This design was run with modified .lib files in place of the original ASAP7 PDK's. Gate delays, capacitances and power were changed (see the excerpt below), so these are not the results of the original ASAP7. The PDK's .lef, .gds and wire RC files are unchanged.

[config.mk]
export PLATFORM = asap7
export DESIGN_NAME = table_printer_gen
export DESIGN_NICKNAME = d
export VERILOG_FILES = /design/src/rtl/table_printer_gen.sv
export SDC_FILE = /design/constraint.sdc
export NUM_CORES = 1
export LEC_CHECK = 0
export BC_NLDM_LIB_FILES = /design/modified/asap7sc7p5t_AO_RVT_FF_nldm_211120.lib /design/modified/asap7sc7p5t_INVBUF_RVT_FF_nldm_220122.lib /design/modified/asap7sc7p5t_OA_RVT_FF_nldm_211120.lib /design/modified/asap7sc7p5t_SIMPLE_RVT_FF_nldm_211120.lib /design/modified/asap7sc7p5t_SEQ_RVT_FF_nldm_220123.lib
export CAP_MARGIN = 20
export CORE_UTILIZATION = 61
export CORNER = BC
export DETAILED_ROUTE_END_ITERATION = 10
export DONT_BUFFER_PORTS = 1
export GPL_ROUTABILITY_DRIVEN = 1
export GPL_TIMING_DRIVEN = 0
export PLACE_DENSITY_LB_ADDON = 0.05
export SETUP_SLACK_MARGIN = 50.0
export SLEW_MARGIN = 20
export SYNTH_ARGS = -nofsm -noshare
export SYNTH_HDL_FRONTEND = slang
export SYNTH_SLANG_ARGS = --single-unit
[constraint.sdc]
# times in ps, capacitances in fF
create_clock -name clk -period 1240 [get_ports clk]
set_clock_uncertainty 10 [all_clocks]
set_input_delay 372 -clock clk [delete_from_list [all_inputs] [get_ports clk]]
set_output_delay 372 -clock clk [all_outputs]
set_load 2 [all_outputs]
[src/rtl/table_printer_gen.sv]
// Serialises a ROWS x COLS matrix of small counts as ASCII text over a byte-wide UART TX handshake.
// Inputs are snapshotted at start; the stream is a header number, row-major cells and a CR LF trailer.
module table_printer_gen #(
  parameter int unsigned ROWS     = 5,
  parameter int unsigned COLS     = 5,
  parameter int unsigned VAL_W    = 2,
  parameter int unsigned COOL_CYC = 100000,
  parameter int unsigned BUSY_TO  = 1024
) (
  input  logic                       clk,
  input  logic                       rst_n,
  input  logic                       start,
  input  logic                       abort,
  input  logic                       skip_zero,
  input  logic                       row_nl,
  input  logic [ROWS*COLS*VAL_W-1:0] info_table,
  input  logic [7:0]                 cnt,
  input  logic                       uart_tx_busy,
  output logic                       uart_tx_en,
  output logic [7:0]                 uart_tx_data,
  output logic                       busy,
  output logic                       done,
  output logic [3:0]                 current_state
);

  localparam int unsigned TBL_W   = ROWS * COLS * VAL_W;
  localparam int unsigned TMR_MAX = (COOL_CYC > BUSY_TO) ? COOL_CYC : BUSY_TO;
  localparam int unsigned TMR_W   = $clog2(TMR_MAX + 1);
  localparam int unsigned BIT_W   = $clog2(TBL_W + 1);
  localparam int unsigned RC_W    = 4;
  localparam int unsigned SEQ_W   = 3;

  typedef enum logic [3:0] {
    IDLE       = 4'd0,
    LATCH      = 4'd1,
    HDR_DIGITS = 4'd2,
    CELL_FETCH = 4'd3,
    CELL_CHECK = 4'd4,
    EMIT_SET   = 4'd5,
    TRIG       = 4'd6,
    WAIT_BUSY  = 4'd7,
    WAIT_DONE  = 4'd8,
    COOL       = 4'd9,
    ADVANCE    = 4'd10,
    DONE       = 4'd11
  } state_t;

  typedef enum logic [1:0] {
    PH_HDR  = 2'd0,
    PH_CELL = 2'd1,
    PH_NL   = 2'd2,
    PH_TRL  = 2'd3
  } phase_t;

  localparam state_t AFTER_TX = (COOL_CYC == 0) ? ADVANCE : COOL;

  state_t             state, state_nxt;
  phase_t             phase, phase_nxt;
  logic [RC_W-1:0]    row, row_nxt, col, col_nxt;
  logic [SEQ_W-1:0]   seq, seq_nxt, seq_last;
  logic [TMR_W-1:0]   timer, timer_nxt;

  logic [TBL_W-1:0]   snap_table;
  logic [7:0]         snap_cnt;
  logic               snap_skip, snap_nl;
  logic [3:0]         hdr_h, hdr_t, hdr_o;
  logic [1:0]         hdr_nd;
  logic [VAL_W-1:0]   cell_val;
  logic [3:0]         cell_tens, cell_ones;
  logic               snap_ld, hdr_ld, cell_ld, digit_ld;

  logic [7:0]         tx_byte;
  logic [BIT_W-1:0]   bit_base;
  logic [SEQ_W-1:0]   hdr_pos, val_pos;
  logic               cell_2dig;

  state_t             rfin_state, cfin_state;
  phase_t             rfin_phase, cfin_phase;
  logic [RC_W-1:0]    rfin_row, cfin_row, cfin_col;

  assign current_state = state;

  // Character selected by the current segment and its sub-index
  always_comb begin
    cell_2dig = (cell_tens != 4'd0);
    hdr_pos   = SEQ_W'(seq + SEQ_W'(3) - SEQ_W'(hdr_nd));
    val_pos   = SEQ_W'(seq - SEQ_W'(3) - SEQ_W'(cell_2dig));
    tx_byte   = 8'h20;
    seq_last  = SEQ_W'(1);
    unique case (phase)
      PH_HDR: begin
        seq_last = SEQ_W'(hdr_nd);
        case (hdr_pos)
          3'd0:    tx_byte = 8'h30 + 8'(hdr_h);
          3'd1:    tx_byte = 8'h30 + 8'(hdr_t);
          3'd2:    tx_byte = 8'h30 + 8'(hdr_o);
          default: tx_byte = 8'h20;
        endcase
      end
      PH_CELL: begin
        seq_last = SEQ_W'(5) + SEQ_W'(cell_2dig);
        case (seq)
          3'd0:    tx_byte = 8'h31 + 8'(row);
          3'd1:    tx_byte = 8'h2A;
          3'd2:    tx_byte = 8'h31 + 8'(col);
          3'd3:    tx_byte = 8'h2A;
          default: begin
            case (val_pos)
              3'd0:    tx_byte = 8'h30 + 8'(cell_tens);
              3'd1:    tx_byte = 8'h30 + 8'(cell_ones);
              default: tx_byte = 8'h20;
            endcase
          end
        endcase
      end
      PH_NL, PH_TRL: tx_byte = (seq == SEQ_W'(0)) ? 8'h0D : 8'h0A;
    endcase
  end

  // Where to go after a row finishes and after a cell finishes (or is skipped)
  always_comb begin
    if (row == RC_W'(ROWS - 1)) begin
      rfin_state = EMIT_SET;
      rfin_phase = PH_TRL;
      rfin_row   = row;
    end else begin
      rfin_state = CELL_FETCH;
      rfin_phase = phase;
      rfin_row   = RC_W'(row + 1'b1);
    end
    if (col != RC_W'(COLS - 1)) begin
      cfin_state = CELL_FETCH;
      cfin_phase = phase;
      cfin_row   = row;
      cfin_col   = RC_W'(col + 1'b1);
    end else if (snap_nl) begin
      cfin_state = EMIT_SET;
      cfin_phase = PH_NL;
      cfin_row   = row;
      cfin_col   = col;
    end else begin
      cfin_state = rfin_state;
      cfin_phase = rfin_phase;
      cfin_row   = rfin_row;
      cfin_col   = '0;
    end
  end

  assign bit_base = BIT_W'((32'(row) * COLS + 32'(col)) * VAL_W);

  always_comb begin
    state_nxt = state;
    phase_nxt = phase;
    row_nxt   = row;
    col_nxt   = col;
    seq_nxt   = seq;
    timer_nxt = '0;
    snap_ld   = 1'b0;
    hdr_ld    = 1'b0;
    cell_ld   = 1'b0;
    digit_ld  = 1'b0;
    case (state)
      IDLE: begin
        if (start && !abort) begin
          state_nxt = LATCH;
          snap_ld   = 1'b1;
        end
      end
      LATCH:      state_nxt = HDR_DIGITS;
      HDR_DIGITS: begin
        hdr_ld    = 1'b1;
        phase_nxt = PH_HDR;
        seq_nxt   = '0;
        row_nxt   = '0;
        col_nxt   = '0;
        state_nxt = EMIT_SET;
      end
      CELL_FETCH: begin
        cell_ld   = 1'b1;
        state_nxt = CELL_CHECK;
      end
      CELL_CHECK: begin
        seq_nxt = '0;
        if (snap_skip && (cell_val == '0)) begin
          state_nxt = cfin_state;
          phase_nxt = cfin_phase;
          row_nxt   = cfin_row;
          col_nxt   = cfin_col;
        end else begin
          digit_ld  = 1'b1;
          phase_nxt = PH_CELL;
          state_nxt = EMIT_SET;
        end
      end
      EMIT_SET: if (!uart_tx_busy) state_nxt = TRIG;
      TRIG:     state_nxt = WAIT_BUSY;
      // A UART that never acknowledges must not stall the stream
      WAIT_BUSY: begin
        if (uart_tx_busy)                         state_nxt = WAIT_DONE;
        else if (timer == TMR_W'(BUSY_TO - 1))    state_nxt = AFTER_TX;
        else                                      timer_nxt = TMR_W'(timer + 1'b1);
      end
      WAIT_DONE: if (!uart_tx_busy) state_nxt = AFTER_TX;
      COOL: begin
        if (timer == TMR_W'(COOL_CYC - 1)) state_nxt = ADVANCE;
        else                               timer_nxt = TMR_W'(timer + 1'b1);
      end
      ADVANCE: begin
        if (seq != seq_last) begin
          seq_nxt   = SEQ_W'(seq + 1'b1);
          state_nxt = EMIT_SET;
        end else begin
          seq_nxt = '0;
          unique case (phase)
            PH_HDR: begin
              row_nxt   = '0;
              col_nxt   = '0;
              state_nxt = CELL_FETCH;
            end
            PH_CELL: begin
              state_nxt = cfin_state;
              phase_nxt = cfin_phase;
              row_nxt   = cfin_row;
              col_nxt   = cfin_col;
            end
            PH_NL: begin
              state_nxt = rfin_state;
              phase_nxt = rfin_phase;
              row_nxt   = rfin_row;
              col_nxt   = '0;
            end
            PH_TRL: state_nxt = DONE;
          endcase
        end
      end
      DONE:    state_nxt = IDLE;
      default: state_nxt = IDLE;
    endcase
    if (abort && (state != IDLE)) state_nxt = IDLE;
  end

  always_ff @(posedge clk or negedge rst_n) begin
    if (!rst_n) begin
      state <= IDLE;
      phase <= PH_HDR;
      row   <= '0;
      col   <= '0;
      seq   <= '0;
      timer <= '0;
    end else begin
      state <= state_nxt;
      phase <= phase_nxt;
      row   <= row_nxt;
      col   <= col_nxt;
      seq   <= seq_nxt;
      timer <= timer_nxt;
    end
  end

  // Snapshot and decimal digit registers; digits settle one state before EMIT_SET
  always_ff @(posedge clk or negedge rst_n) begin
    if (!rst_n) begin
      snap_table <= '0;
      snap_cnt   <= '0;
      snap_skip  <= 1'b0;
      snap_nl    <= 1'b0;
      hdr_h      <= '0;
      hdr_t      <= '0;
      hdr_o      <= '0;
      hdr_nd     <= 2'd1;
      cell_val   <= '0;
      cell_tens  <= '0;
      cell_ones  <= '0;
    end else begin
      if (snap_ld) begin
        snap_table <= info_table;
        snap_cnt   <= cnt;
        snap_skip  <= skip_zero;
        snap_nl    <= row_nl;
      end
      if (hdr_ld) begin
        hdr_h  <= 4'(snap_cnt / 8'd100);
        hdr_t  <= 4'((snap_cnt / 8'd10) % 8'd10);
        hdr_o  <= 4'(snap_cnt % 8'd10);
        hdr_nd <= (snap_cnt >= 8'd100) ? 2'd3 : ((snap_cnt >= 8'd10) ? 2'd2 : 2'd1);
      end
      if (cell_ld)  cell_val <= VAL_W'(snap_table >> bit_base);
      if (digit_ld) begin
        cell_tens <= 4'(8'(cell_val) / 8'd10);
        cell_ones <= 4'(8'(cell_val) % 8'd10);
      end
    end
  end

  always_ff @(posedge clk or negedge rst_n) begin
    if (!rst_n) begin
      uart_tx_en   <= 1'b0;
      uart_tx_data <= '0;
      busy         <= 1'b0;
      done         <= 1'b0;
    end else begin
      uart_tx_en <= (state_nxt == TRIG);
      if (state_nxt == TRIG) uart_tx_data <= tx_byte;
      busy <= (state_nxt != IDLE) && (state_nxt != DONE);
      done <= (state_nxt == DONE);
    end
  end

endmodule

[asap7_excerpts/config.mk]
# From asap7/config.mk (excerpt)
# The design's config.mk overrides what is set with ?=.
export DONT_USE_CELLS          = *x1p*_ASAP7* *xp*_ASAP7*
export DONT_USE_CELLS          += SDF* ICG*
export MIN_ROUTING_LAYER       ?= M2
export MIN_CLK_ROUTING_LAYER   ?= M4
export MAX_ROUTING_LAYER       ?= M7
[asap7_excerpts/tech.lef]
# From asap7/lef/asap7_tech_1x_201209.lef (excerpt)
LAYER M2
  TYPE ROUTING ;
  DIRECTION HORIZONTAL ;
  WIDTH 0.018 ;
  PITCH 0.045 0.036 ;
END M2
LAYER M3
  TYPE ROUTING ;
  DIRECTION VERTICAL ;
  PITCH 0.036 ;
  WIDTH 0.018 ;
END M3
LAYER M4
  TYPE ROUTING ;
  DIRECTION HORIZONTAL ;
  PITCH 0.048 ;
  WIDTH 0.024 ;
END M4
LAYER M5
  TYPE ROUTING ;
  DIRECTION VERTICAL ;
  PITCH 0.048 ;
  WIDTH 0.024 ;
END M5
LAYER M6
  TYPE ROUTING ;
  DIRECTION HORIZONTAL ;
  PITCH 0.064 ;
  WIDTH 0.032 ;
END M6
LAYER M7
  TYPE ROUTING ;
  DIRECTION VERTICAL ;
  PITCH 0.064 ;
  WIDTH 0.032 ;
  TYPE ROUTING ;
  DIRECTION VERTICAL ;
END M7
# From asap7/lef/asap7sc7p5t_28_R_1x_220121a.lef (excerpt)
SITE asap7sc7p5t
  CLASS CORE ;
  SIZE 0.054 BY 0.270 ;
END asap7sc7p5t
[asap7_excerpts/setRC.tcl]
# From asap7/setRC.tcl (excerpt)
# kohm/um and fF/um, for estimates until the routed wires are extracted.
set_layer_rc -layer M2 -resistance 4.62311E-02 -capacitance 1.84542E-01
set_layer_rc -layer M3 -resistance 3.63251E-02 -capacitance 1.53955E-01
set_layer_rc -layer M4 -resistance 2.03083E-02 -capacitance 1.89434E-01
set_layer_rc -layer M5 -resistance 1.93005E-02 -capacitance 1.71593E-01
set_layer_rc -layer M6 -resistance 1.18619E-02 -capacitance 1.76146E-01
set_layer_rc -layer M7 -resistance 1.25311E-02 -capacitance 1.47030E-01
set_wire_rc -signal -resistance 3.23151E-02 -capacitance 1.73323E-01
set_wire_rc -clock -resistance 5.13971E-02 -capacitance 1.44549E-01
[asap7_excerpts/modified/cells.lib]
/* Modified .lib (not the original ASAP7 values) */
/* Excerpt of the modified library that the flow read. It holds, for a selection of cell families,
   the type with the most total area after synthesis (run 1). It also covers part of the worst setup
   path after layout (run 1). Some of that path's arcs have their delay table, with only the index
   points near the path's slews and loads. Where several tables fit an arc's edges, the slowest sets
   its delay; tables that set no delay on this path are left out. Further tables are examples, with
   their first few index points only. Units and nominal conditions, the same in each file, are given
   once. Everything else is left out. */
/* /design/modified/asap7sc7p5t_AO_RVT_FF_nldm_211120.lib (modified) */
library (asap7sc7p5t_AO_RVT_FF_nldm_211120) {
  delay_model : table_lookup;
  capacitive_load_unit (1,ff);
  leakage_power_unit : "1pW";
  time_unit : "1ps";
  voltage_unit : "1V";
  nom_voltage : 0.77;
  lu_table_template (delay_template_7x7_x1) {
    variable_1 : input_net_transition;
    variable_2 : total_output_net_capacitance;
  }
  power_lut_template (power_template_7x7_x1) {
    variable_1 : input_transition_time;
    variable_2 : total_output_net_capacitance;
  }
  cell (AO21x1_ASAP7_75t_R) {
    area : 0.08748;
    leakage_power () {
      value : 91.8569;
    }
    pin (Y) {
      direction : output;
      function : "(A1 * A2) + (B)";
      timing () {
        related_pin : "A1";
        timing_sense : positive_unate;
        timing_type : combinational;
        cell_rise (delay_template_7x7_x1) {
          index_1 ("5, 10, 20");
          index_2 ("0.72, 1.44, 2.88");
          values ( \
            "16.6124, 19.6771, 25.1663", \
            "17.7953, 20.8649, 26.3469", \
            "19.7537, 22.8795, 28.4198" \
          );
        }
      }
      internal_power () {
        related_pin : "B";
        when : "(!A1 * !A2)";
        rise_power (power_template_7x7_x1) {
          index_1 ("5, 10");
          index_2 ("0.72, 1.44, 2.88");
          values ( \
            "0.135774, 0.142161, 0.1477", \
            "0.129254, 0.13451, 0.140244" \
          );
        }
      }
    }
    pin (A1) {
      direction : input;
      capacitance : 0.638608;
      rise_capacitance : 0.638608;
      fall_capacitance : 0.629945;
    }
    pin (A2) {
      direction : input;
      capacitance : 0.653198;
      rise_capacitance : 0.653198;
      fall_capacitance : 0.653021;
    }
    pin (B) {
      direction : input;
      capacitance : 0.653497;
      rise_capacitance : 0.645623;
      fall_capacitance : 0.653497;
    }
  }
}
/* /design/modified/asap7sc7p5t_INVBUF_RVT_FF_nldm_220122.lib (modified) */
library (asap7sc7p5t_INVBUF_RVT_FF_nldm_211120) {
  lu_table_template (delay_template_7x7_x1) {
    variable_1 : input_net_transition;
    variable_2 : total_output_net_capacitance;
  }
  cell (BUFx2_ASAP7_75t_R) {
    area : 0.0729;
    leakage_power () {
      value : 46.9684;
    }
    pin (Y) {
      direction : output;
      function : "A";
      timing () {
        related_pin : "A";
        timing_sense : positive_unate;
        timing_type : combinational;
        cell_rise (delay_template_7x7_x1) {
          index_1 ("40, 80, 160");
          index_2 ("5.76, 11.52");
          values ( \
            "31.3843, 40.3905", \
            "37.1498, 46.0894", \
            "44.6283, 53.5609" \
          );
        }
      }
    }
    pin (A) {
      direction : input;
      capacitance : 0.513567;
      rise_capacitance : 0.513567;
      fall_capacitance : 0.513268;
    }
  }
  cell (INVx1_ASAP7_75t_R) {
    area : 0.04374;
    leakage_power () {
      value : 30.9854;
    }
    pin (Y) {
      direction : output;
      function : "!A";
      timing () {
        related_pin : "A";
        timing_sense : negative_unate;
        timing_type : combinational;
        cell_rise (delay_template_7x7_x1) {
          index_1 ("20, 40, 80, 160");
          index_2 ("2.88, 5.76, 11.52");
          values ( \
            "30.5412, 44.988, 73.5522", \
            "40.7373, 58.1563, 87.1733", \
            "54.8359, 78.2863, 113.418", \
            "74.2115, 106.209, 153.134" \
          );
        }
      }
    }
    pin (A) {
      direction : input;
      capacitance : 0.731576;
      rise_capacitance : 0.731535;
      fall_capacitance : 0.731576;
    }
  }
}
/* /design/modified/asap7sc7p5t_OA_RVT_FF_nldm_211120.lib (modified) */
library (asap7sc7p5t_OA_RVT_FF_nldm_211120) {
  lu_table_template (delay_template_7x7_x1) {
    variable_1 : input_net_transition;
    variable_2 : total_output_net_capacitance;
  }
  cell (OA211x2_ASAP7_75t_R) {
    area : 0.11664;
    pin (Y) {
      direction : output;
      function : "(A1 * B * C) + (A2 * B * C)";
      timing () {
        related_pin : "C";
        timing_sense : positive_unate;
        timing_type : combinational;
        when : "(A1 * !A2 * B)";
        cell_rise (delay_template_7x7_x1) {
          index_1 ("5, 10, 20");
          index_2 ("1.44, 2.88");
          values ( \
            "33.5046, 38.2877", \
            "34.8022, 39.5845", \
            "37.0572, 41.8146" \
          );
        }
      }
    }
    pin (A1) {
      direction : input;
      capacitance : 0.551989;
      rise_capacitance : 0.547372;
      fall_capacitance : 0.551989;
    }
    pin (A2) {
      direction : input;
      capacitance : 0.581827;
      rise_capacitance : 0.581468;
      fall_capacitance : 0.581827;
    }
    pin (B) {
      direction : input;
      capacitance : 0.445757;
      rise_capacitance : 0.445757;
      fall_capacitance : 0.438897;
    }
    pin (C) {
      direction : input;
      capacitance : 0.456206;
      rise_capacitance : 0.456206;
      fall_capacitance : 0.447925;
    }
  }
  cell (OA21x2_ASAP7_75t_R) {
    area : 0.10206;
    leakage_power () {
      value : 72.2197;
    }
    pin (Y) {
      direction : output;
      function : "(A1 * B) + (A2 * B)";
    }
    pin (A1) {
      direction : input;
      capacitance : 0.630724;
      rise_capacitance : 0.622322;
      fall_capacitance : 0.630724;
    }
    pin (A2) {
      direction : input;
      capacitance : 0.66146;
      rise_capacitance : 0.66146;
      fall_capacitance : 0.661389;
    }
    pin (B) {
      direction : input;
      capacitance : 0.649047;
      rise_capacitance : 0.649047;
      fall_capacitance : 0.641837;
    }
  }
}
/* /design/modified/asap7sc7p5t_SIMPLE_RVT_FF_nldm_211120.lib (modified) */
library (asap7sc7p5t_SIMPLE_RVT_FF_nldm_250407) {
  lu_table_template (delay_template_7x7) {
    variable_1 : input_net_transition;
    variable_2 : total_output_net_capacitance;
  }
  power_lut_template (power_template_7x7) {
    variable_1 : input_transition_time;
    variable_2 : total_output_net_capacitance;
  }
  cell (AND2x2_ASAP7_75t_R) {
    area : 0.08748;
    cell_leakage_power : 58.4893;
    leakage_power () {
      value : 58.4893;
    }
    pin (Y) {
      direction : output;
      function : "(A * B)";
      timing () {
        related_pin : "A";
        timing_sense : positive_unate;
        timing_type : combinational;
        cell_rise (delay_template_7x7) {
          index_1 ("5, 10, 20");
          index_2 ("1.44, 2.88, 5.76");
          values ( \
            "26.974, 31.5928, 39.5602", \
            "28.7745, 33.3888, 41.3457", \
            "31.9877, 36.6265, 44.6069" \
          );
        }
      }
    }
    pin (A) {
      direction : input;
      capacitance : 0.650356;
      rise_capacitance : 0.650356;
      fall_capacitance : 0.637371;
    }
    pin (B) {
      direction : input;
      capacitance : 0.663563;
      rise_capacitance : 0.66256;
      fall_capacitance : 0.663563;
    }
  }
  cell (FAx1_ASAP7_75t_R) {
    area : 0.20412;
    cell_leakage_power : 119.253;
    leakage_power () {
      value : 119.253;
    }
    pin (CON) {
      direction : output;
      function : "(!A * !B) + (!A * !CI) + (!B * !CI)";
    }
    pin (SN) {
      direction : output;
      function : "(A * B * !CI) + (A * !B * CI) + (!A * B * CI) + (!A * !B * !CI)";
      timing () {
        related_pin : "B";
        timing_sense : positive_unate;
        timing_type : combinational;
        when : "(!A * CI)";
        cell_fall (delay_template_7x7) {
          index_1 ("20, 40, 80, 160");
          index_2 ("2.88, 5.76");
          values ( \
            "81.0949, 130.889", \
            "89.8747, 139.8", \
            "106.161, 157.679", \
            "130.15, 188.903" \
          );
        }
      }
    }
    pin (A) {
      direction : input;
      capacitance : 1.90025;
      rise_capacitance : 1.90025;
      fall_capacitance : 1.8985;
    }
    pin (B) {
      direction : input;
      capacitance : 2.08504;
      rise_capacitance : 2.082;
      fall_capacitance : 2.08504;
    }
    pin (CI) {
      direction : input;
      capacitance : 1.5357;
      rise_capacitance : 1.53361;
      fall_capacitance : 1.5357;
    }
  }
  cell (NAND2x1_ASAP7_75t_R) {
    area : 0.08748;
    cell_leakage_power : 45.2741;
    leakage_power () {
      value : 45.2741;
    }
    pin (Y) {
      direction : output;
      function : "(!A) + (!B)";
      timing () {
        related_pin : "A";
        timing_sense : negative_unate;
        timing_type : combinational;
        cell_rise (delay_template_7x7) {
          index_1 ("5, 10, 20");
          index_2 ("0.72, 1.44");
          values ( \
            "13.7262, 17.2702", \
            "16.6273, 20.1925", \
            "21.7609, 26.0029" \
          );
        }
      }
    }
    pin (A) {
      direction : input;
      capacitance : 1.04661;
      rise_capacitance : 1.04661;
      fall_capacitance : 1.01395;
    }
    pin (B) {
      direction : input;
      capacitance : 1.04813;
      rise_capacitance : 1.04657;
      fall_capacitance : 1.04813;
    }
  }
  cell (NOR2x1_ASAP7_75t_R) {
    area : 0.08748;
    cell_leakage_power : 31.6523;
    leakage_power () {
      value : 31.6523;
    }
    pin (Y) {
      direction : output;
      function : "(!A * !B)";
      timing () {
        related_pin : "B";
        timing_sense : negative_unate;
        timing_type : combinational;
        cell_rise (delay_template_7x7) {
          index_1 ("10, 20, 40");
          index_2 ("0.72, 1.44, 2.88");
          values ( \
            "14.2605, 18.2944, 25.6967", \
            "17.6904, 23.0908, 31.7547", \
            "22.2856, 29.3053, 40.618" \
          );
        }
      }
      internal_power () {
        related_pin : "B";
        rise_power (power_template_7x7) {
          index_1 ("5, 10, 20");
          index_2 ("0.72, 1.44");
          values ( \
            "0.611916, 0.626057", \
            "0.596193, 0.607921", \
            "0.593415, 0.599365" \
          );
        }
      }
    }
    pin (A) {
      direction : input;
      capacitance : 1.07855;
      rise_capacitance : 1.04222;
      fall_capacitance : 1.07855;
    }
    pin (B) {
      direction : input;
      capacitance : 1.09315;
      rise_capacitance : 1.09315;
      fall_capacitance : 1.09121;
    }
  }
  cell (OR2x2_ASAP7_75t_R) {
    area : 0.08748;
    pin (Y) {
      direction : output;
      function : "(A) + (B)";
      timing () {
        related_pin : "A";
        timing_sense : positive_unate;
        timing_type : combinational;
        cell_rise (delay_template_7x7) {
          index_1 ("20, 40, 80");
          index_2 ("1.44, 2.88");
          values ( \
            "35.5054, 39.9451", \
            "43.5613, 48.089", \
            "54.3143, 59.0829" \
          );
        }
      }
    }
    pin (A) {
      direction : input;
      capacitance : 0.711908;
      rise_capacitance : 0.696274;
      fall_capacitance : 0.711908;
    }
    pin (B) {
      direction : input;
      capacitance : 0.709332;
      rise_capacitance : 0.709332;
      fall_capacitance : 0.708624;
    }
  }
  cell (OR3x1_ASAP7_75t_R) {
    area : 0.08748;
    cell_leakage_power : 50.2366;
    leakage_power () {
      value : 50.2366;
    }
    pin (Y) {
      direction : output;
      function : "(A) + (B) + (C)";
    }
    pin (A) {
      direction : input;
      capacitance : 0.810582;
      rise_capacitance : 0.810582;
      fall_capacitance : 0.809059;
    }
    pin (B) {
      direction : input;
      capacitance : 0.760352;
      rise_capacitance : 0.74581;
      fall_capacitance : 0.760352;
    }
    pin (C) {
      direction : input;
      capacitance : 0.801372;
      rise_capacitance : 0.785122;
      fall_capacitance : 0.801372;
    }
  }
  cell (TIEHIx1_ASAP7_75t_R) {
    area : 0.04374;
    cell_leakage_power : 0.951331;
    leakage_power () {
      value : 0.951331;
    }
    pin (H) {
      direction : output;
      function : "1";
    }
  }
  cell (XNOR2x2_ASAP7_75t_R) {
    area : 0.16038;
    cell_leakage_power : 112.686;
    leakage_power () {
      value : 112.686;
    }
    pin (Y) {
      direction : output;
      function : "(A * B) + (!A * !B)";
      timing () {
        related_pin : "A";
        timing_sense : non_unate;
        timing_type : combinational;
        cell_rise (delay_template_7x7) {
          index_1 ("5, 10, 20");
          index_2 ("1.44, 2.88, 5.76");
          values ( \
            "36.9088, 40.9448, 48.1908", \
            "38.9654, 43.011, 50.2498", \
            "42.565, 46.6054, 53.8628" \
          );
        }
      }
    }
    pin (A) {
      direction : input;
      capacitance : 1.09306;
      rise_capacitance : 1.08659;
      fall_capacitance : 1.09306;
    }
    pin (B) {
      direction : input;
      capacitance : 1.02448;
      rise_capacitance : 1.02448;
      fall_capacitance : 0.927399;
    }
  }
}
/* /design/modified/asap7sc7p5t_SEQ_RVT_FF_nldm_220123.lib (modified) */
library (asap7sc7p5t_SEQ_RVT_FF_nldm_220123) {
  lu_table_template (delay_template_7x7) {
    variable_1 : input_net_transition;
    variable_2 : total_output_net_capacitance;
  }
  power_lut_template (passive_power_template_7x1) {
    variable_1 : input_transition_time;
  }
  cell (DFFASRHQNx1_ASAP7_75t_R) {
    area : 0.37908;
    leakage_power () {
      value : 110.589;
    }
    pin (QN) {
      direction : output;
      function : "IQN";
      timing () {
        related_pin : "CLK";
        timing_sense : non_unate;
        timing_type : rising_edge;
        cell_rise (delay_template_7x7) {
          index_1 ("10, 20");
          index_2 ("0.72, 1.44, 2.88, 5.76");
          values ( \
            "68.8416, 75.1818, 85.6218, 102.942", \
            "73.6886, 80.0295, 90.4686, 107.794" \
          );
        }
      }
    }
    pin (CLK) {
      direction : input;
      capacitance : 0.477994;
      rise_capacitance : 0.477994;
      fall_capacitance : 0.47781;
      internal_power () {
        when : "(!D * !RESETN * !SETN * !QN)";
        rise_power (passive_power_template_7x1) {
          index_1 ("5, 10, 20");
          values ( \
            "0.29436, 0.290101, 0.285975" \
          );
        }
      }
    }
    pin (D) {
      direction : input;
      capacitance : 0.592258;
      rise_capacitance : 0.592258;
      fall_capacitance : 0.589485;
    }
    pin (RESETN) {
      direction : input;
      capacitance : 0.762764;
      rise_capacitance : 0.762764;
      fall_capacitance : 0.760288;
    }
    pin (SETN) {
      direction : input;
      capacitance : 1.10624;
      rise_capacitance : 1.104;
      fall_capacitance : 1.10624;
    }
    ff (IQN,IQNN) {
      clear : "!SETN";
      clocked_on : "CLK";
      next_state : "!D";
      preset : "!RESETN";
    }
  }
}
Results with the modified .lib:
# [Cells and area after synthesis (run 1), for the excerpt's cell types]
[synth_cell_usage] cell_type="DFFASRHQNx1" n=120 area_um2=45.490
[synth_cell_usage] cell_type="AO21x1" n=113 area_um2=9.885
[synth_cell_usage] cell_type="NOR2x1" n=81 area_um2=7.086
[synth_cell_usage] cell_type="NAND2x1" n=49 area_um2=4.287
[synth_cell_usage] cell_type="BUFx2" n=58 area_um2=4.228
[synth_cell_usage] cell_type="AND2x2" n=41 area_um2=3.587
[synth_cell_usage] cell_type="OA21x2" n=35 area_um2=3.572
[synth_cell_usage] cell_type="OR3x1" n=36 area_um2=3.149
[synth_cell_usage] cell_type="INVx1" n=60 area_um2=2.624
[synth_cell_usage] cell_type="XNOR2x2" n=16 area_um2=2.566
[synth_cell_usage] cell_type="OA211x2" n=19 area_um2=2.216
[synth_cell_usage] cell_type="OR2x2" n=14 area_um2=1.225
[synth_cell_usage] cell_type="FAx1" n=4 area_um2=0.816
[synth_cell_usage] cell_type="TIEHIx1" n=1 area_um2=0.044
[synth_cell_usage] cell_type="other types (30)" n=194 area_um2=23.911
[synth_cell_usage] cell_type="total" n=841 area_um2=114.686

# [Cell delays on the worst setup path of the routed design (run 1)]
# With extracted wires. A load is pins plus wire; the timer also models wire resistance, so a delay can differ from the table's value at that load.
[layout_launch] path_type="register to register" launch_clk_at_ps=70.1
[layout_arcs] cell_type="DFFASRHQNx1" arc="CLK to QN" edge_in_out="rise to rise" input_wire_delay_ps=0.0 input_slew_ps=12.8 fanout=3 output_load_fF=2.76 cell_delay_ps=86.0
[layout_arcs] cell_type="BUFx2" arc="A to Y" edge_in_out="rise to rise" input_wire_delay_ps=0.2 input_slew_ps=48.0 fanout=10 output_load_fF=10.11 cell_delay_ps=38.8
[layout_arcs] cell_type="OR2x2" arc="A to Y" edge_in_out="rise to rise" input_wire_delay_ps=1.3 input_slew_ps=40.5 fanout=1 output_load_fF=1.56 cell_delay_ps=44.0
[layout_arcs] cell_type="FAx1" arc="CI to CON" edge_in_out="rise to fall" input_wire_delay_ps=0.1 input_slew_ps=17.0 fanout=3 output_load_fF=2.79 cell_delay_ps=32.7
[layout_arcs] cell_type="INVx1" arc="A to Y" edge_in_out="fall to rise" input_wire_delay_ps=0.3 input_slew_ps=70.1 fanout=4 output_load_fF=3.82 cell_delay_ps=58.5
[layout_arcs] cell_type="NOR2x1" arc="A to Y" edge_in_out="rise to fall" input_wire_delay_ps=0.1 input_slew_ps=75.0 fanout=1 output_load_fF=2.19 cell_delay_ps=47.7
[layout_arcs] cell_type="FAx1" arc="B to SN" edge_in_out="fall to fall" input_wire_delay_ps=0.1 input_slew_ps=54.9 fanout=6 output_load_fF=4.93 cell_delay_ps=130.9
[layout_arcs] cell_type="OR4x1" arc="B to Y" edge_in_out="fall to fall" input_wire_delay_ps=0.5 input_slew_ps=143.6 fanout=2 output_load_fF=2.37 cell_delay_ps=96.9
[layout_arcs] cell_type="NOR2x1" arc="B to Y" edge_in_out="fall to rise" input_wire_delay_ps=0.1 input_slew_ps=39.3 fanout=1 output_load_fF=1.18 cell_delay_ps=26.5
[layout_arcs] cell_type="OR3x1" arc="A to Y" edge_in_out="rise to rise" input_wire_delay_ps=0.2 input_slew_ps=33.9 fanout=1 output_load_fF=0.74 cell_delay_ps=28.4
[layout_arcs] cell_type="OA211x2" arc="C to Y" edge_in_out="rise to rise" input_wire_delay_ps=0.1 input_slew_ps=14.0 fanout=1 output_load_fF=0.65 cell_delay_ps=33.1
[layout_capture] arrival_ps=696.4 t_required_ps=1277.2 setup_slack_ps=580.8

Results with the modified .lib:
==> summary.md, run 1 <==
| Metric | Value |
|---|---|
| Run status | finished, final reports clean |
| DP Worst Slack | 561 ps |
| Die Wd | 15.7 um |
| RSZ-0062 raised after global routing | no |
| Reg2reg path depth | 10 |
| CP delay by family, top | simple AND/OR/NAND/NOR gates |
| Share of flip-flops with an asynchronous set or reset | between 90% and 100% |
| Routed Antenna Nets | 0 |
| DR iter-0 viols | 263 |
| FF-to-FF Start | row[0] |
| Crit path largest cell delay | 131 ps |
| Row count | 50 |
| TritonCTS clock tree | done |
| Crit path capture type | register |
| Share of layout cells above drive strength 1 | ~25% |
| Critical path class | reg2reg |
| Post-layout nets | 1048 |
| Max-cap violation count | 0 |
| Gpl congestion | 0.602 |
| Final hold vios | 0 |
| Fin crit period | 659 ps |
| Setup slack, reg-to-reg | 581 ps |
| M4 Routed Length | 250 um |
| Cts hold-fix bufs | 0 |
| H-Tree Depth | 4 |
| P_leak | 46.2 nW |
| Gr usage total | about 11% |
| CP cell instances | BUFx2 > OR2x2 > FAx1 > INVx1 > NOR2x1 > FAx1 > OR4x1 > NOR2x1 > OR3x1 > OA211x2 |
| CORE AREA | 184 um2 |
| Synth area leaders | DFFASRHQNx1 (40%), AO21x1 (8.6%), NOR2x1 (6.2%), NAND2x1 (3.7%), BUFx2 (3.7%) |
| Die Y | 15.7 um |
| Seq/Total Area, Yosys | 39.7% |
| Worst setup path end | cell_val[1] |
| Remaining routing DRC violations | 0 |
| Design Power | 0.000800 W |
| Ports | 80 |
| Relative slew slack | a little under a quarter |
| Maximum clock rate | 1.52 GHz |
| Largest net degree at the start of global routing | roughly 120 |
| Setup TNS | 0 ps |
| CP Max Fanout | 10 |
| Synth top area share | 39.7% |
| Die area | 247 um2 |
| Yosys warning count | 1 |
| Critical Path AT | ~700 ps |
| Worst Max-Slew Pin Slew | about 250 ps |
| IO buf count | 0 |
| Clk Latency, worst-skew pair | 74 ps |
| Fin. max-slew vios | 0 |
| Via count | slightly above 8k |
| Num CTS Buffers | 17 |
| # diodes | 0 |
| Crit Reg-Reg Endpoint | cell_val[1] |
| Fin crit share | 53.2% |
| Routed WL | 2.25 mm |
| CTS root buf | BUFx4 |
| Mapped Cells | 841 |
| Setup violators final | 0 |
| Synth area leader | DFFASRHQNx1 |
| DRT Pass-1 Iters | 4 |
| Largest buffer count on any clock path | 2 |
| Slowest-stage cell, CP | FAx1 |
| Starting Density | between 60 and 70% |
| Setup crit start | row[0] |
| Clock-pin slew on the worst setup and hold paths | 13 ps |
| Synth cell types | 44 |
| HPWL Detailed | 1.67 mm |
| Vias per inst | 7.55 |
| Post-synthesis cell area | 115 um2 |
| Wire length per cell | 2.06 um |
| Wl on M2 | 785 um |
| Hold Path Class | reg2reg |
| Top FF cell, synth | DFFASRHQNx1 |
| Post-CTS Setup Bufs | 0 |
| Max VDD drop | 1.50 mV |
| Critical path buffer and inverter count | 2 |
| Avg Cell Area, Syn | 0.136 um2 |
| Startpoint types | register |
| Total gr overflow | 0 |
| M3 wire length | 1.14 mm |
| Resized Gates After CTS | 0 |
| Most common library cells after synthesis | DFFASRHQNx1 (120), AO21x1 (113), NOR2x1 (81) |
| #FFs+latches synth | 120 |
| Layout overhead on the synthesized area | 11.5% |
| Vias in the first global route | 7735 |
| Most common cell in the synthesized netlist | DFFASRHQNx1 |
| Global-route wire length before repair | ~3.7 mm |
| Clk sinks | 120 |
| P per Cell Area | 6250 nW/um2 |
| Worst path depth | 10 |
| Final setup margin | 581 ps |
| Crit path required time | 1277 ps |
## layer usage
metal	vias to the layer above	share of wire (%)	track usage, %
M5	0	3.2	2.87
M7	-	0	0
M2	4558	35	25.5
M6	0	0	0
M4	68	11	3.77
M3	528	51	23.0
M1	3090	-	-
## cell usage in the layout, fill, tap and decap left out, types with 36 or more instances in the layout
cell and instances:
INVx1 60, AND2x2 41, DFFASRHQNx1 120, OR3x1 36, TIEHIx1 120, NOR2x1 81
AO21x1 113, AND3x1 37, NAND2x1 49, BUFx2 58
## metrics by stage
step / util (%) / cells / hold WS [ps] / area (um2)
6_report: 69.3 / 1092 / 60.1 / 128
5_1_grt: 69.3 / 1092 / 62.4 / 128
4_1_cts: 69.3 / 1092 / 60.9 / 128
3_5_place_dp: 66.6 / 1060 / 60.5 / 123
3_3_place_gp: 66.6 / 1060 / 59.7 / 123
2_1_floorplan: - / 960 / 55.4 / 120
## registers in the layout, indices dropped and copies added (netlist names), 3 cells and up
| name | cells |
|---|---|
| hdr_o | 4 |
| current_state | 4 |
| col | 4 |
| seq | 3 |
| hdr_t | 4 |
| snap_cnt | 8 |
| row | 4 |
| uart_tx_data | 7 |
| snap_table | 50 |
| timer | 17 |
## kinds of logic after synthesis
family                   after synthesis  synth area share (%)
AND/OR/NAND/NOR                      321                  26.1
AO/OA/AOI/OAI                        245                  23.4
buffers and inverters                122                  6.25
flip-flops                           120                  39.7
XOR/XNOR                              27                  3.79
adder cells (fa/ha/maj)                4                 0.712
other                                  2                0.0763
## area by class of cell
class	instances	area (um2)
Multi-Input combinational cell	597	61.9
Fill cell	961	56.5
Sequential cell	120	45.5
Tie cell	121	5.29
Buffer	61	4.49
Clock buffer	18	3.81
Tap cell	100	2.92
Inverter	61	2.68
Clock inverter	14	1.28
## power breakdown
part           switching (W)  total, W  internal [W]
sequential         0.0000396  0.000221      0.000181
clock              0.0000690  0.000155     0.0000856
combinational       0.000225  0.000425      0.000200
total               0.000333  0.000800      0.000467
## how the worst min path moves through the flow
stage	end	slack [ps]	startpoint	cells past startpoint
after floorplan	hdr_o[2]	55	hdr_o[2]	1
after global placement	hdr_h[0]	60	hdr_h[0]	1
after detailed placement	hdr_o[1]	61	hdr_o[1]	1
after CTS	hdr_o[1]	61	hdr_o[1]	1
after global routing	hdr_h[0]	62	hdr_h[0]	1
final	hdr_o[1]	60	hdr_o[1]	1
No activity file was read; power rests on OpenSTA's default activity.
==> inputs of run 2 (changes only) <==
Clock period 1240 ps to 640 ps, I/O delays scaled along.
Results with the modified .lib:
==> run 2 against run 1 <==
Against the previous run: final cell count up 0.82%; worst setup slack got worse by 510 ps; design area increased by 1.3%.
==> summary.md, run 2 (same netlist as run 1, synthesis figures left out) <==
| Metric | Value |
|---|---|
| Run status | finished, final reports clean |
| DP Area | 123 um2 (unchanged) |
| # diodes | 0 (unchanged) |
| Final hold vios | 0 (unchanged) |
| Fin crit period | 570 ps (-89.6 ps) |
| P_leak | 47.3 nW (+2.4%) |
| Wire length per cell | 2.02 um (-1.8%) |
| Total gr overflow | 0 (unchanged) |
| P per Cell Area | 12200 nW/um2 (+95%) |
| RSZ-0062 raised after global routing | no |
| Via count | 8333 (+1.1%) |
| Max-cap violation count | 0 (unchanged) |
| Die Y | 15.7 um (unchanged) |
| Vias in the first global route | 7594 (-1.8%) |
| Largest net degree at the start of global routing | 121 (unchanged) |
| Max VDD drop | 3.05 mV (+100%) |
| Global-route wire length before repair | 3.60 mm (-1.4%) |
| Hold Path Class | reg2reg |
| CP delay by family, top | XOR/XNOR gates |
| Post-layout nets | 1057 (+0.86%) |
| Critical path buffer and inverter count | 3 (+1) |
| Post-layout util | 70.3% (+0.92 points) |
| Most frequent cell on the critical path | XNOR2x2 |
| Setup TNS | 0 ps (unchanged) |
| CTS root buf | BUFx4 |
| Largest buffer count on any clock path | 2 (unchanged) |
| Fin crit share | 89.0% (+36 points) |
| Layout overhead on the synthesized area | 13.0% |
| Clk Latency, worst-skew pair | 73 ps (about the same) |
| Fin. max-slew vios | 0 (unchanged) |
| Top reg by flops | snap_table |
| Relative slew slack | 59.5% (+37 points) |
| FF-to-FF Start | row[0] |
| Clock-pin slew on the worst setup and hold paths | 14 ps (about the same) |
| Slowest-stage cell, CP | DFFASRHQNx1 |
| Routed Antenna Nets | 0 (unchanged) |
| Starting Density | 62.2% (unchanged) |
| Commonest cells after routing, fill and taps aside | DFFASRHQNx1 (120), TIEHIx1 (120), AO21x1 (113) |
| Die area | 247 um2 (unchanged) |
| TritonCTS clock tree | done |
| Row count | 50 (unchanged) |
| IO buf count | 0 (unchanged) |
| Worst Max-Slew Pin Slew | 130 ps (-117 ps) |
| Crit path largest cell delay | 76 ps (-54 ps) |
| H-Tree Depth | 4 (unchanged) |
| Routed WL | 2.22 mm (-1.0%) |
| Maximum clock rate | 1.76 GHz (+16%) |
| Setup violators final | 0 (unchanged) |
| DRT Pass-1 Iters | 4 (unchanged) |
| Cts hold-fix bufs | 0 (unchanged) |
| Crit path capture type | register |
| DR iter-0 viols | 269 (+2.3%) |
| Gpl congestion | 0.602 (about the same) |
| Number of flip-flops in the largest register | 50 (unchanged) |
| Gr usage total | 11.1% (-0.15 points) |
| Fin area | 130 um2 (+1.3%) |
| CP Max Fanout | 7 (-3) |
| CORE AREA | 184 um2 (unchanged) |
| Num CTS Buffers | 17 (unchanged) |
| Vias per inst | 7.57 (+0.25%) |
| Critical Path AT | 621 ps (-75 ps) |
| Setup crit start | row[0] |
| Die Wd | 15.7 um (unchanged) |
| Largest registers | snap_table: 50 flops, timer: 17 flops, snap_cnt: 8 flops |
| Crit path required time | 691 ps (-586 ps) |
| Startpoint types | register |
| Critical path class | reg2reg |
| Remaining routing DRC violations | 0 (unchanged) |
| CP cell instances | BUFx3 > OR2x2 > FAx1 > INVx1 > BUFx3 > NOR2x1 > FAx1 > XNOR2x2 > XNOR2x2 > XNOR2x2 > NAND2x1 > OR3x1 > OA211x2 |
| Share of layout cells above drive strength 1 | 25.8% (+0.67 points) |
| Clk sinks | 120 (unchanged) |
| HPWL Detailed | 1.65 mm (-1.1%) |
| Ports | 80 (unchanged) |
| Worst Hold Launch | snap_cnt[0] |
[run 2: cell types whose count changed in the layout (fill, tap and decap cells not counted)]
| cell | previous run | this run |
|---|---|---|
| BUFx2 | 58 | 56 |
| BUFx24 | 1 | 3 |
| BUFx3 | 3 | 14 |
| CKINVDCx5p33 | 0 | 1 |
| INVx2 | 2 | 3 |
| INVx3 | 4 | 1 |
| INVx4 | 2 | 4 |
| INVx5 | 4 | 2 |
| INVx6 | 3 | 2 |
[run 2: timing repair]
item	CTS	global route
resized for setup	0	2
setup buffers	5	4
endpoints found under the setup margin	2	5
pin swaps	1	4
[run 2: worst paths after layout]
check                           slack (ps)          end  cells after the start
max in group asynchronous              467    hdr_nd[0]                      0
worst max-delay path                    70  cell_val[1]                     13
worst min-delay path                    59     hdr_o[0]                      1
worst min register to register          59     hdr_o[0]                      1
worst max register to register          70  cell_val[1]                     13
min in group asynchronous               78     timer[0]                      0
[run 2: worst reg2reg max path, delay by kind of cell (launching register included)]
family / cells / stage delay [ps]
AOI/OAI and AO/OA: 1 / 49
xor gates and xnor gates: 3 / 138
adders and majority gates: 2 / 72
buffers and inverters: 3 / 85
DFF: 1 / 76
and+or+nand+nor: 4 / 130
[run 2: routing by layer]
metal  track usage (%)  up-vias  share of wire, %  wire length, um
M1                   -     3108                 -                -
M2                25.3     4582                35              780
M3                22.3      571                50             1110
M4                4.02       72                12              264
M5                2.82        0               3.2               72
M6                   0        0                 0                0
M7                   0        -                 0                0
[run 2: final cells by class]
cell class | instances | area [um2]
clock buffers | 20 | 4.68
plain buffers | 61 | 4.52
fillers | 981 | 54.8
repair buffers | 9 | 0.787
flip-flops and latches | 120 | 45.5
clock inverters | 12 | 1.30
inverters | 61 | 2.68
well taps | 100 | 2.92
tie cells | 121 | 5.29
multi-input cells | 597 | 61.9
[run 2: report_power, final]
group	leakage [nW]	internal [W]	switching, W	total [W]
Sequential	7.78	0.000351	0.0000768	0.000427
Clock	3.26	0.000199	0.000133	0.000333
Combinational	36.3	0.000390	0.000434	0.000824
[run 2: metrics by stage]
step | power [W] | hold WS [ps] | setup WS (ps) | std cells
after CTS | 0.00158 | 60.9 | 56.3 | 1097
after global routing | 0.00164 | 61.8 | 48.8 | 1101
after floorplan | 0.00117 | 55.4 | 50.9 | 960
after detailed placement | 0.00125 | 60.9 | -14.3 | 1060
final | 0.00158 | 58.8 | 70.4 | 1101
after global placement | 0.00124 | 59.7 | -5.17 | 1060
==> inputs of run 3 (changes only) <==
--- a/config.mk
+++ b/config.mk
@@ -8,4 +8,5 @@
 export BC_NLDM_LIB_FILES = /design/modified/asap7sc7p5t_AO_RVT_FF_nldm_211120.lib /design/modified/asap7sc7p5t_INVBUF_RVT_FF_nldm_220122.lib /design/modified/asap7sc7p5t_OA_RVT_FF_nldm_211120.lib /design/modified/asap7sc7p5t_SIMPLE_RVT_FF_nldm_211120.lib /design/modified/asap7sc7p5t_SEQ_RVT_FF_nldm_220123.lib
 export CAP_MARGIN = 20
+export CORE_MARGIN = 2
 export CORE_UTILIZATION = 61
 export CORNER = BC
==> constraint.sdc (replaced) <==
# times in ps, capacitances in fF
create_clock -name clk -period 640 [get_ports clk]
set_clock_uncertainty 10 [all_clocks]
set_input_delay 32 -clock clk [delete_from_list [all_inputs] [get_ports clk]]
set_output_delay 32 -clock clk [all_outputs]
set_load 2 [all_outputs]
Results with the modified .lib:
==> run 3 against run 2 <==
Against the previous run: sequential share of layout area down 4.5 points; worst setup slack worse by 3.6 ps; fmax down 0.63%; the run now ends with hold timing unresolved; worst hold slack worse by 59 ps; largest power group unchanged; wire length up 35%; combinational power up 16%.
==> summary.md, run 3 (same netlist as run 1, synthesis figures left out) <==
| Metric | Value |
|---|---|
| Crit path largest cell delay | 77 ps (about the same) |
| Worst Max-Slew Pin Slew | 194 ps (+64.1 ps) |
| Most common cell after layout, fill and taps aside | BUFx2 |
| CORE AREA | 184 um2 (-0.40%) |
| Wire length per cell | 2.22 um (+9.8%) |
| Total gr overflow | 0 (unchanged) |
| Die Wd | 17.7 um (+13%) |
| Setup violators final | 0 (unchanged) |
| Routed WL | 3.01 mm (+35%) |
| Max VDD drop | 3.10 mV (+1.7%) |
| Via count | 10.2k (+23%) |
| Max-cap violation count | 0 (unchanged) |
| Crit Reg-Reg Endpoint | cell_val[0] |
| Die area | 314 um2 (+27%) |
| GR Layer Usage M4 | 3.03% (-0.99 points) |
| Hold Path Class | in2reg |
| M2 GRT Util | 21.8% (-3.5 points) |
| Starting Density | 62.4% (+0.25 points) |
| Relative slew slack | 39.5% (-20 points) |
| CP cell instances | BUFx3 > OR2x2 > FAx1 > INVx1 > BUFx3 > OR3x1 > AND4x2 > OR4x1 > NOR2x1 > OR3x1 > OA211x2 |
| Ports | 80 (unchanged) |
| Fin crit share | 89.6% (+0.56 points) |
| Critical path buffer and inverter count | 3 (unchanged) |
| Startpoint types | register |
| Worst Hold Launch | info_table[42] |
| P_leak | 53.3 nW (+13%) |
| Number of flip-flops in the largest register | 50 (unchanged) |
| Maximum clock rate | 1.74 GHz (-0.63%) |
| DR iter-0 viols | 335 (+25%) |
| H-Tree Depth | 4 (unchanged) |
| IO buf count | 0 (unchanged) |
| TritonCTS clock tree | done |
| Num CTS Buffers | 17 (unchanged) |
| Routed Antenna Nets | 0 (unchanged) |
| FF-to-FF Start | row[0] |
| Crit path required time | 677 ps (-15 ps) |
| DP Worst Slack | -7.20 ps (+7.13 ps) |
| Crit path capture type | register |
| HPWL Detailed | 1.76 mm (+6.5%) |
| Vias in the first global route | 8833 (+16%) |
| DRT Pass-1 Iters | 5 (+1) |
| Final Non-Filler Cells | 1359 (+23%) |
| Clock-pin slew on the worst setup and hold paths | 15 ps (+2 ps) |
| Global-route wire length before repair | 4.37 mm (+21%) |
| Share of layout cells above drive strength 1 | 41.1% (+15 points) |
| Die Y | 17.7 um (+13%) |
| Vias per inst | 7.52 (-0.60%) |
| Largest registers | snap_table: 50 flops, timer: 17 flops, snap_cnt: 8 flops |
| Gpl congestion | 0.583 (-3.2%) |
| Wl on M2 | 896 um (+15%) |
| Hold Crit Endpoint | snap_table[42] |
| M3 GRT Util | 22.5% (+0.12 points) |
| Fin. max-slew vios | 0 (unchanged) |
| Gr busiest metal | M3 |
| CTS root buf | BUFx4 |
| Top reg by flops | snap_table |
| Largest net degree at the start of global routing | 120 (-0.83%) |
| Critical path class | reg2reg |
| Gr usage total | 10.4% (-0.77 points) |
| M4 Routed Length | 394 um (+49%) |
| CP delay by family, top | simple AND/OR/NAND/NOR gates |
| Hold WS | -0.0327 ps (-58.9 ps) |
| RSZ-0062 raised after global routing | no |
| Worst hold stages | 5 (+4) |
| Remaining routing DRC violations | 0 (unchanged) |
| P per Cell Area | 11600 nW/um2 (-5.1%) |
| Clk sinks | 120 (unchanged) |
| Fin crit period | 573 ps (+3.61 ps) |
| Final setup margin | 66.8 ps (-3.61 ps) |
| Run status | finished with violations |
| # diodes | 0 (unchanged) |
| Clk Latency, worst-skew pair | 73 ps (about the same) |
| Slowest-stage cell, CP | DFFASRHQNx1 |
| M3 wire length | 1.60 mm (+44%) |
| Largest buffer count on any clock path | 2 (unchanged) |
| Final hold vios | 1 (+1) |
| Row count | 50 (unchanged) |
| Reg2reg path depth | 11 (-2) |
| CP Max Fanout | 10 (+3) |
| Total placed cells including tap cells | 1060 (unchanged) |
| Layout overhead on the synthesized area | 29.6% |
| Failing checks | hold timing |
| Post-layout nets | 1315 (+24%) |
| Setup slack, reg-to-reg | 67 ps (-4 ps) |
| Critical Path AT | 610 ps (-11 ps) |
| Commonest cells after routing, fill and taps aside | BUFx2 (316), DFFASRHQNx1 (120), TIEHIx1 (120) |
## run 3: changes by cell type in the layout (fill, tap and decap cells not counted), sizes merged
cell	before	now
BUF	90	347
CKINVDC	1	2
## run 3: worst register-to-register path, stage delays in order (launching register included)
cell and delay (ps):
DFFASRHQNx1 77, BUFx3 33, OR2x2 42, FAx1 40, INVx1 30, BUFx3 27
OR3x1 75, AND4x2 63, OR4x1 69, NOR2x1 22, OR3x1 28, OA211x2 34
## run 3: final cells by class
cell class	instances	area, um2
Tap cell	100	2.92
Sequential cell	120	45.5
Buffer	61	4.51
Fill cell	736	35.1
Tie cell	121	5.29
Clock inverter	13	1.75
Timing Repair Buffer	267	19.8
Multi-Input combinational cell	597	62.0
Inverter	61	2.68
Clock buffer	19	4.24
## run 3: timing repair
action                                  CTS  global route
hold endpoints to repair                180            22
endpoints found under the setup margin    2             5
pin swaps                                 1             0
setup buffers                             4             2
hold buffers                            221            40
## run 3: worst max path at each step
stage	startpoint	to	slack [ps]	depth (start not counted)
after floorplan	row[0]	cell_val[0]	51	10
after global placement	row[0]	cell_val[1]	-3	9
after detailed placement	row[0]	cell_val[0]	-7	10
after CTS	row[0]	cell_val[0]	51	11
after global routing	row[0]	cell_val[0]	53	11
final	row[0]	cell_val[0]	67	11
## run 3: report_power, final
group | total [W] | leakage [nW] | internal, W | switching [W]
logic | 0.000959 | 42.3 | 0.000469 | 0.000490
registers | 0.000433 | 7.78 | 0.000351 | 0.0000824
clock network | 0.000331 | 3.24 | 0.000185 | 0.000146
total | 0.00172 | 53.3 | 0.00100 | 0.000718
## run 3: per-stage QoR
step,utilization [%],total power (W),hold slack (ps),setup TNS (ps),instance area (um2)
floorplan,-,0.00117,-24.2,0,120
global placement,66.8,0.00124,-3.85,-5.97,123
detailed placement,66.8,0.00125,-4.16,-14.4,123
CTS,79.2,0.00168,-25.2,0,145
global route,80.9,0.00177,-1.01,0,149
finish,80.9,0.00172,-0.0327,0,149
## run 3: routing by layer
layer / share of wire [%] / up-vias
M7: 0 / -
M6: 0 / 0
M5: 4.1 / 0
M4: 13 / 139
M3: 53 / 1044
M2: 30 / 5416
M1: - / 3625
